### src/rtl/uart_receiver.sv
// rtl/uart_receiver.sv - 8N1 UART receiver with 16x oversampling and 2-of-3 majority bit voting
//
// Recovers framed bytes from the asynchronous serial line and writes each good
// byte straight into the downstream receive FIFO. There is no backpressure.
//
// Ports:
//   uart_clk  in   sole clock, rising edge, OVERSAMPLE x baud
//   rst_n     in   asynchronous reset, active HIGH (1 = reset asserted)
//   uart_rxd  in   serial line, idle high, asynchronous to uart_clk
//   rf_data   out  last correctly framed byte (FIFO write data)
//   fr_wrreq  out  one-cycle FIFO write request per good frame
module uart_receiver #(
    parameter int OVERSAMPLE = 16,
    parameter int DATA_BITS  = 8
) (
    input  logic                 uart_clk,
    input  logic                 rst_n,
    input  logic                 uart_rxd,
    output logic [DATA_BITS-1:0] rf_data,
    output logic                 fr_wrreq
);

    localparam int TW = $clog2(OVERSAMPLE);
    localparam int BW = $clog2(DATA_BITS);

    // The tick counter is cleared on the edge that first sees the start bit, so
    // the counter value seen at edge D+n is n-1. Sampling at counter values
    // 6/7/8 therefore lands on edges D+16k+7/8/9 of each bit window.
    localparam logic [TW-1:0] TICK_S0  = TW'(OVERSAMPLE / 2 - 2);
    localparam logic [TW-1:0] TICK_S1  = TW'(OVERSAMPLE / 2 - 1);
    localparam logic [TW-1:0] TICK_DEC = TW'(OVERSAMPLE / 2);
    localparam logic [BW-1:0] BIT_LAST = BW'(DATA_BITS - 1);

    localparam logic [2:0] S_IDLE      = 3'd0;
    localparam logic [2:0] S_START     = 3'd1;
    localparam logic [2:0] S_DATA      = 3'd2;
    localparam logic [2:0] S_STOP      = 3'd3;
    localparam logic [2:0] S_WAIT_IDLE = 3'd4;

    logic                 sync1_q, sync2_q, rxd_prev_q;
    logic [2:0]           state_q, state_d;
    logic [TW-1:0]        tick_q, tick_d;
    logic [BW-1:0]        bit_q, bit_d;
    logic [DATA_BITS-1:0] shift_q, shift_d;
    logic                 samp_a_q, samp_a_d;
    logic                 samp_b_q, samp_b_d;
    logic [DATA_BITS-1:0] rf_data_q, rf_data_d;
    logic                 wrreq_q, wrreq_d;

    logic rxd_s;
    logic rxd_edge;
    logic vote;

    assign rxd_s    = sync2_q;
    assign rxd_edge = rxd_s ^ rxd_prev_q;
    // Third sample is taken live at the decision tick.
    assign vote     = (samp_a_q & samp_b_q) | (samp_a_q & rxd_s) | (samp_b_q & rxd_s);

    always_comb begin
        state_d   = state_q;
        tick_d    = tick_q;
        bit_d     = bit_q;
        shift_d   = shift_q;
        samp_a_d  = samp_a_q;
        samp_b_d  = samp_b_q;
        rf_data_d = rf_data_q;
        wrreq_d   = 1'b0;

        case (state_q)
            S_IDLE: begin
                if (!rxd_s) begin
                    state_d = S_START;
                    tick_d  = '0;
                    bit_d   = '0;
                end
            end
            S_START, S_DATA, S_STOP: begin
                tick_d = tick_q + TW'(1);
                if (tick_q == TICK_S0) samp_a_d = rxd_s;
                if (tick_q == TICK_S1) samp_b_d = rxd_s;
                // A line transition outside the sampling window marks a bit
                // boundary: restart the window there. At the nominal rate the
                // boundary coincides with the natural wrap, so nothing moves;
                // with a skewed sender it keeps samples centred across runs.
                if (rxd_edge && (tick_q < TICK_S0 || tick_q > TICK_DEC)) begin
                    tick_d = '0;
                end
                if (tick_q == TICK_DEC) begin
                    case (state_q)
                        S_START: state_d = vote ? S_IDLE : S_DATA;
                        S_DATA: begin
                            shift_d = {vote, shift_q[DATA_BITS-1:1]};
                            bit_d   = bit_q + BW'(1);
                            if (bit_q == BIT_LAST) state_d = S_STOP;
                        end
                        default: begin
                            // Leaving at mid-stop-bit lets a start bit that
                            // follows immediately be caught.
                            if (vote) begin
                                rf_data_d = shift_q;
                                wrreq_d   = 1'b1;
                                state_d   = S_IDLE;
                            end else begin
                                state_d   = S_WAIT_IDLE;
                            end
                        end
                    endcase
                end
            end
            S_WAIT_IDLE: begin
                if (rxd_s) state_d = S_IDLE;
            end
            default: state_d = S_IDLE;
        endcase
    end

    always_ff @(posedge uart_clk or posedge rst_n) begin
        if (rst_n) begin
            sync1_q    <= 1'b1;
            sync2_q    <= 1'b1;
            rxd_prev_q <= 1'b1;
            state_q    <= S_IDLE;
            tick_q     <= '0;
            bit_q      <= '0;
            shift_q    <= '0;
            samp_a_q   <= 1'b1;
            samp_b_q   <= 1'b1;
            rf_data_q  <= '0;
            wrreq_q    <= 1'b0;
        end else begin
            sync1_q    <= uart_rxd;
            sync2_q    <= sync1_q;
            rxd_prev_q <= sync2_q;
            state_q    <= state_d;
            tick_q     <= tick_d;
            bit_q      <= bit_d;
            shift_q    <= shift_d;
            samp_a_q   <= samp_a_d;
            samp_b_q   <= samp_b_d;
            rf_data_q  <= rf_data_d;
            wrreq_q    <= wrreq_d;
        end
    end

    assign rf_data  = rf_data_q;
    assign fr_wrreq = wrreq_q;

endmodule

### config.mk
export PLATFORM = asap7
export DESIGN_NAME = uart_receiver
export DESIGN_NICKNAME = d
export VERILOG_FILES = /design/src/rtl/uart_receiver.sv
export SDC_FILE = /design/constraint.sdc
export NUM_CORES = 1
export LEC_CHECK = 0
export ABC_CLOCK_PERIOD_IN_PS = 720
export BUFFER_PORTS_ARGS = -buffer_cell BUFx2_ASAP7_75t_R
export CORE_MARGIN = 1
export CORE_UTILIZATION = 45
export CORNER = WC
export CTS_CLUSTER_DIAMETER = 30
export DETAILED_ROUTE_END_ITERATION = 8
export GPL_TIMING_DRIVEN = 0
export PLACE_DENSITY = 0.63
export SYNTH_ARGS = -nofsm -noshare
export SYNTH_HDL_FRONTEND = slang
export SYNTH_SLANG_ARGS = --single-unit
### constraint.sdc
# times in ps, capacitances in fF
create_clock -name uart_clk -period 720 [get_ports uart_clk]
set_clock_uncertainty 10 [all_clocks]
set_input_delay 36 -clock uart_clk [delete_from_list [all_inputs] [get_ports uart_clk]]
set_output_delay 36 -clock uart_clk [all_outputs]
set_load 10 [all_outputs]
==> flow_results.org, run 1 <==
** Outcome
- Status :: completed

** Floorplan
- The initial utilization of the core area, before any placement, comes to 0.471.
- From bottom edge to top edge, the die measures 9.26 µm.
- Core Area :: 50.4 µm²
- Pin placement for this block handled 12 I/O pins.
- After floorplanning, the core was divided into 26 placement rows.
- From left edge to right edge, the die measures just over 9 µm.
- Die Footprint :: 85.7 µm²

** Power and ir drop
- Net switching power :: 0.0382 mW
- Power density over the cells :: around 3500 nW/µm²
- Part of the total power dissipated in sequential elements :: 0.373
- Combinational power share :: 0.356
- Of the total power, the share spent switching nets is 0.383.
- Leakage power :: 308 nW
- The internal portion of the total power is 0.0613 mW.
- The share of total power dissipated in the clock network is 0.272.
- IR Drop Worst-Case VDD :: 910 µV

** STA
- The number of failing hold endpoints at the final stage came to 0.
- Rel. slew slack :: 0.617
- Setup total negative slack on the finished layout was measured at 0 ps.
- For the pin with the worst max-slew slack, the measured transition is roughly 120 ps.
- Final Critical Period :: 426 ps
- In the finished design, the share of the clock period the worst path needs comes to 0.592.
- Final Max Tran Viols :: 0
- In the post-route analysis, the smallest setup slack over all paths is 294 ps.
- Setup violations remaining at the end of the flow were counted as 0.
- RSZ-0062 raised after global routing :: no
- Derived from the worst setup path, the maximum achievable clock frequency is 2.35 GHz.

** Clock tree
- In this run the number of H-tree levels came out at 2.
- Clock-pin slew of the registers on the worst-case setup and hold paths :: 48 ps
- CTS placed an instance of BUFx2_ASAP7_75t_R at the clock tree root.
- TritonCTS built the clock tree.
- For this design, the CTS-stage hold fixing added 5 buffers.
- Clock Latency Late Sink :: 75 ps
- Number of setup buffers added after CTS :: 0
- The number of gates resized after CTS was 0.
- Buffers inserted during clock tree synthesis total 5.
- Counting along the longest clock path gives a buffer depth of 2.
- CTS saw 32 sinks.

** Global route
- Across every metal layer, demand over resource in global routing totals 0.0574.
- Maximum number of pins on one net before global-route repair :: 13
- The total overflow left after global routing is 0.
- Wire length of the first global-routing pass :: 640 µm
- The via count of the first global-routing pass came to 1421.

** Worst setup path
- Arrival time at the worst endpoint :: 465 ps
- Biggest cell delay along the critical path :: about 100 ps
- Measured in cells, the most critical reg-to-reg path has a length of 6.
- The worst register-to-register path has a setup slack of a little under 300 ps.
- The critical path in this run is classified as flop to flop.
- Sort of element at the end of the critical path :: flop
- Critical Path Source Type :: flop
- Ordered list of cells on the worst path :: BUFx2, NAND2x1, OR5x1, BUFx2, NAND2x1, OA21x2
- Required time at the worst-slack endpoint :: 759 ps
- The worst register-to-register path ends at bit_q[0].
- CP max stage cell :: DFFASRHQNx1_ASAP7_75t_R
- RR Startpoint :: state_q[2]
- Along the worst path, the maximum fanout reaches 10.

** Drt
- Routed length on M3 :: 193 µm
- Once detail routing completed, the nets flagged for antenna violations numbered 0.
- For this block, wires on M2 add up to 139 µm.
- Iteration-0 DRC Markers :: 10
- Wire segments on M4 add up to 24 µm in the final route.
- Routed wire length per instance :: 1.38 µm
- Number of DRC violations after detailed routing :: 0
- The detailed router used layers up to and including M5.
- Initial DRT Pass Iterations :: 2
- Routed wire length :: ~370 µm
- Via density per instance :: a little under 6
- Via count of the routed design :: 1532

** Cells and area
- Final standard cell utilization of the core :: 0.572
- Area added between synthesis and finish :: 21.6%
- In the final layout, the share of cells above drive strength 1 is 0.329.
- After filler insertion, the fill cell instance count of the layout stands at about 270.
- At the end of the flow, the number of nets in the layout was between 200 and 250.
- Inserted Diodes :: 0
- Post-route cell area :: 28.9 µm²

** Yosys
- In this run the mean area of a mapped cell was 0.152 µm².
- Counting flops with an async set or reset pin after synthesis yields a share of 1.00.
- Count of different cell masters after synthesis :: 28
- Compound-Gate Fraction of Synth Area :: 0.213
- Commonest cells in the synthesized netlist :: DFFASRHQNx1_ASAP7_75t_R, INVx1_ASAP7_75t_R, AOI21x1_ASAP7_75t_R, OA21x2_ASAP7_75t_R, AND2x2_ASAP7_75t_R
- For this run, the number of Yosys warnings is 1.
- Biggest area contributors in the synthesized netlist :: DFFASRHQNx1_ASAP7_75t_R, AOI21x1_ASAP7_75t_R, OA21x2_ASAP7_75t_R, AND2x2_ASAP7_75t_R, INVx1_ASAP7_75t_R
- Dominant combinational cell family by area after synthesis :: compound AO/OA/AOI/OAI gates
- Sequential cell area fraction in the yosys report :: 0.511
- Mapped Area :: 23.7 µm²
- Area share of fa/ha/maj cells after synthesis :: 0.00553
- Area share of the largest cell type after synthesis :: 0.511
- Of the total synthesized cell area, the portion taken by XOR and XNOR cells is 0.0135.
- The synthesized design spends more area on one cell type than any other, namely DFFASRHQNx1_ASAP7_75t_R.
- Simple logic cell fraction of the synthesized area :: 0.176
- Synthesis handed over a netlist of about 160 instances.
- Top-count cell post-synth :: DFFASRHQNx1_ASAP7_75t_R
- Main flop type after synthesis :: DFFASRHQNx1_ASAP7_75t_R
- Post-synthesis sequential element count :: 32

** Placement
- After detailed placement, the total cell area comes to about 28 µm².
- Pre-CTS worst setup slack :: 308 ps
- Half-perimeter wire length after placement :: 285 µm
- Quantity of I/O buffers inserted on ports :: 11
- The congestion estimate from routability-driven global placement came to 0.545.

** Min path
- The worst hold path belongs to the class input port to async pin.

** Flow run
- Number of max-cap violations :: 0
## how the worst max path moves through the flow
| stage | slack [ps] | to | cells past startpoint | startpoint |
|---|---|---|---|---|
| finish | 294 | bit_q[0] | 6 | state_q[2] |
| global route | 288 | bit_q[0] | 6 | state_q[2] |
| CTS | 297 | bit_q[0] | 6 | state_q[2] |
| detailed placement | 308 | bit_q[0] | 6 | state_q[2] |
| global placement | 303 | bit_q[0] | 6 | state_q[2] |
| floorplan | 331 | rf_data[0] | 6 | rxd_s |
## cells by family after synthesis
kind of cell	after synthesis
adders and majority gates	1
DFF	32
buffers and inverters	32
AOI/OAI and AO/OA	44
xor gates and xnor gates	2
and+or+nand+nor	44
other	1
## area by class of cell
cell class,instances,area (µm²),share of cell area
Clock buffer,7,0.714,0.0248
Clock inverter,1,0.0729,0.00253
Timing Repair Buffer,18,1.46,0.0505
Inverter,24,1.06,0.0369
Buffer,8,0.816,0.0283
Tie cell,32,1.40,0.0485
Sequential cell,32,12.1,0.420
Tap cell,52,1.52,0.0526
Multi-Input combinational cell,91,9.68,0.336
## layer usage
layer  vias up  track usage
M7           -            0
M6           0            0
M5           0       0.0197
M4          11       0.0194
M3          59        0.121
M2         863        0.119
M1         599            -
## stage by stage
stage          cells  hold slack, ps  power [mW]
4_1_cts          265            4.55       0.101
6_report         265            6.66      0.0998
2_1_floorplan    187            7.14      0.0687
3_5_place_dp     252            33.0      0.0732
5_1_grt          265            3.91       0.104
3_3_place_gp     250            32.9      0.0724
## critical path: cells and delay by family, from the launching register on
kind                   cells  cell delay (ps)
flip-flops                 1              104
buffers and inverters      2              116
AO/OA/AOI/OAI              1               36
AND/OR/NAND/NOR            3              132
## power groups by stage
stage | registers [mW] | logic, mW | clock network [mW]
2_1_floorplan | 0.0375 | 0.0312 | 0
3_3_place_gp | 0.0379 | 0.0344 | 0
3_5_place_dp | 0.0381 | 0.0351 | 0
4_1_cts | 0.0372 | 0.0355 | 0.0279
5_1_grt | 0.0377 | 0.0372 | 0.0291
6_report | 0.0372 | 0.0355 | 0.0271
## registers in the layout, indices dropped and copies added, names as in the netlist
signal and flops:
state_q 3, samp_a_q 1, tick_q 4, fr_wrreq 1
sync1_q 1, shift_q 8, bit_q 3, samp_b_q 1
rxd_s 1, rxd_prev_q 1, rf_data 8
## placed cells by master, fill, tap and decap left out, types with 3 or more instances in the layout
cell type                count
DFFASRHQNx1_ASAP7_75t_R     32
TIEHIx1_ASAP7_75t_R         32
BUFx2_ASAP7_75t_R           25
INVx1_ASAP7_75t_R           23
AOI21x1_ASAP7_75t_R         19
OA21x2_ASAP7_75t_R          13
AND2x2_ASAP7_75t_R          12
NAND2x1_ASAP7_75t_R         11
BUFx6f_ASAP7_75t_R           5
AO21x1_ASAP7_75t_R           5
AND3x1_ASAP7_75t_R           4
NOR2x1_ASAP7_75t_R           4
AND4x2_ASAP7_75t_R           3
AND5x1_ASAP7_75t_R           3
(Power assumes the default switching activity.)
==> run 2: changes to the inputs <==
- ABC_CLOCK_PERIOD_IN_PS: 720 -> 410
- clock period: 720 -> 410 ps (I/O delays scaled with it)
==> flow_results.org, run 2 (same netlist as run 1, synthesis figures left out) <==
** Worst setup path
- STA classifies the critical path startpoint as a flop.
- Critical R2R Capture :: rf_data[5]
- The startpoint identified for the worst register-to-register timing path is rxd_s.
- Critical Path Fanout Max :: 9
- Measured in cells, the most critical reg-to-reg path has a length of 6.
- First element of the critical path :: rxd_s
- The most critical setup path has its endpoint at rf_data[5].
- CP max stage cell :: DFFASRHQNx1_ASAP7_75t_R
- Crit-path most repeated cell :: BUFx6f_ASAP7_75t_R
- The setup check on the worst reg-to-reg path leaves a slack of 7 ps.
- For this run, the slowest stage of the critical path takes 104 ps.
- STA puts the critical path data arrival time at 440 ps.
- Ordered list of cells on the worst path :: BUFx6f, MAJx2, OR5x1, BUFx6f, OA21x2, AOI21x1
- Path type of the worst setup path :: flop to flop
- Required time at the worst-slack endpoint :: 446 ps
- Sort of element at the end of the critical path :: flop

** Cells and area
- In the layout the commonest cells are DFFASRHQNx1_ASAP7_75t_R, TIEHIx1_ASAP7_75t_R, BUFx2_ASAP7_75t_R.
- Once layout is complete, the utilization of the core stands at 0.581.
- The number of antenna diodes in the final layout is 0.
- Final std cells w/o fill :: around 270
- Share of cells above drive strength 1 :: 0.346
- Number of nets in the layout :: 219
- Area added between synthesis and finish :: 23.5%

** Clock tree
- Clock latency on the worst-skew pair, taken at its later pin, is approximately 76 ps.
- In this run the deepest clock path goes through 2 buffers.
- Count of clock tree sinks :: 32
- Clock tree synthesis inserted a total of 5 buffers.
- Root Buffer Master :: BUFx2_ASAP7_75t_R
- Number of levels in the clock H-tree :: 2
- After clock tree synthesis, the clock-pin slew on the worst setup and hold paths is 46 ps.
- Clock tree from TritonCTS :: done

** STA
- Final Max Tran Viols :: 0
- Setup repair after global routing could not meet its margin everywhere.
- Setup violation total in the final timing report :: 0
- At the pin with the least slew margin, the transition time is 102 ps.
- Total negative slack :: 0 ps
- The smallest clock period supported by the final layout is computed as roughly 400 ps.
- Post-route setup slack :: 6.71 ps
- Measured against its own limit, the worst slew margin works out to 0.682.
- For this run, the top clock speed supported by timing is 2.48 GHz.
- In the finished design, the share of the clock period the worst path needs comes to 0.984.
- Final Hold Fails :: 0

** Flow run
- Max-cap violations in this run came to 0.

** Placement
- The wire-length estimate of the detail-placed layout is 285 µm.
- In this run, placement finished with an instance count of between 200 and 300.
- The congestion estimate from routability-driven global placement came to 0.545.
- Pre-CTS worst setup slack :: -2.28 ps
- Quantity of I/O buffers inserted on ports :: 11

** Power and ir drop
- Summed over all nets, the switching power comes to 0.0680 mW.
- Dividing total power by cell area gives a power density of 6060 nW/µm².
- Part of the total power dissipated in sequential elements :: 0.368
- Leakage power :: between 300 and 400 nW
- Internal Pwr Total :: 0.109 mW
- Of the total power, combinational logic draws 0.363.
- Part of the total power dissipated in the clock network :: 0.269
- IR Drop Worst-Case VDD :: 1590 µV
- Switching power as a share of total power :: 0.383

** Global route
- The via count of the first global-routing pass is 1434.
- For this run, the total global-route usage over all layers was measured as 0.0578.
- Total global routing overflow :: 0
- Maximum number of pins on one net before global-route repair :: 13
- The first global-routing pass estimated 643 µm of wire.

** Floorplan
- Site row count :: 26
- # IOs :: 12
- The floorplan step defined a core boundary enclosing 50.4 µm².
- Height of the die :: approximately 9.3 µm
- Die extent in x :: 9.26 µm
- Initial core utilization :: 0.471
- The die covers 85.7 µm².

** Outcome
- The run finished with clean final reports.

** Drt
- Routed wire length per instance :: ~1.4 µm
- Number of DRC violations after detailed routing :: 0
- Routed wire length :: around 370 µm
- Via count of the routed design :: approximately 1600
- Antenna viol nets, final :: 0
- Dividing the detail-routed via count by the number of cells gives between 5 and 6.
- Initial DRT Pass Iterations :: 2
- In this run, the number of DRC markers left after iteration 0 of detailed routing was 25.

** Min path
- Classification of the worst-slack hold path :: input port to flop
## run 2: cell types whose count changed in the layout (fill, tap and decap cells not counted)
cell	delta
NAND2x1_ASAP7_75t_R	-1
NAND2x2_ASAP7_75t_R	+1
BUFx2_ASAP7_75t_R	+2
BUFx6f_ASAP7_75t_R	+1
BUFx3_ASAP7_75t_R	+1
## run 2: worst min-delay path by stage
stage | slack (ps) | cells after the start | startpoint | to
after global placement | 17 | 1 | uart_rxd | sync1_q
final | 7 | 4 | uart_rxd | sync1_q
after CTS | 4 | 4 | uart_rxd | sync1_q
after floorplan | -8 | 0 | uart_rxd | sync1_q
after global routing | 2 | 4 | uart_rxd | sync1_q
after detailed placement | 18 | 1 | uart_rxd | sync1_q
## run 2: power by group through the flow
stage	registers [mW]	clock network [mW]	logic (mW)
floorplan	0.0657	0	0.0547
global placement	0.0666	0	0.0603
detailed placement	0.0669	0	0.0615
CTS	0.0653	0.0489	0.0625
global route	0.0660	0.0512	0.0674
finish	0.0652	0.0477	0.0645
## run 2: timing repair
action	in CTS	in global routing
hold buffers	6	0
endpoints found under the hold margin	21	0
endpoints found under the setup margin	9	11
setup buffers	1	2
gates resized for setup	2	2
## run 2: final cells by class
| cell class | count | area [µm²] |
|---|---|---|
| fill | 269 | 21.1 |
| sequential | 32 | 12.1 |
| multi-input combinational | 91 | 9.74 |
| timing repair buffer | 22 | 1.75 |
| tap | 52 | 1.52 |
| tie | 32 | 1.40 |
| inverter | 24 | 1.06 |
| buffer | 8 | 0.904 |
| clock buffer | 7 | 0.714 |
| clock inverter | 1 | 0.0729 |
## run 2: per-stage QoR
stage / hold WS, ps / instance area (µm²) / power (mW)
after detailed placement: 17.5 / 27.7 / 0.128
after CTS: 3.62 / 29.1 / 0.177
after global routing: 1.89 / 29.3 / 0.185
final: 7.43 / 29.3 / 0.177
after global placement: 17.4 / 27.4 / 0.127
after floorplan: -8.36 / 25.1 / 0.120
## run 2: per-layer routing
layer  wire length, µm  global-route usage
M4                  24              0.0194
M5                   8              0.0197
M2                 139               0.118
M6                   0                   0
M3                 199               0.124
M7                   0                   0
## run 2: worst max-delay path, delay by kind of cell, from the launching register on
kind | cells | cell delay [ps]
compound gates | 2 | 59
fa+ha+maj | 1 | 47
buf+inv | 2 | 73
flops | 1 | 104
simple gates | 1 | 80
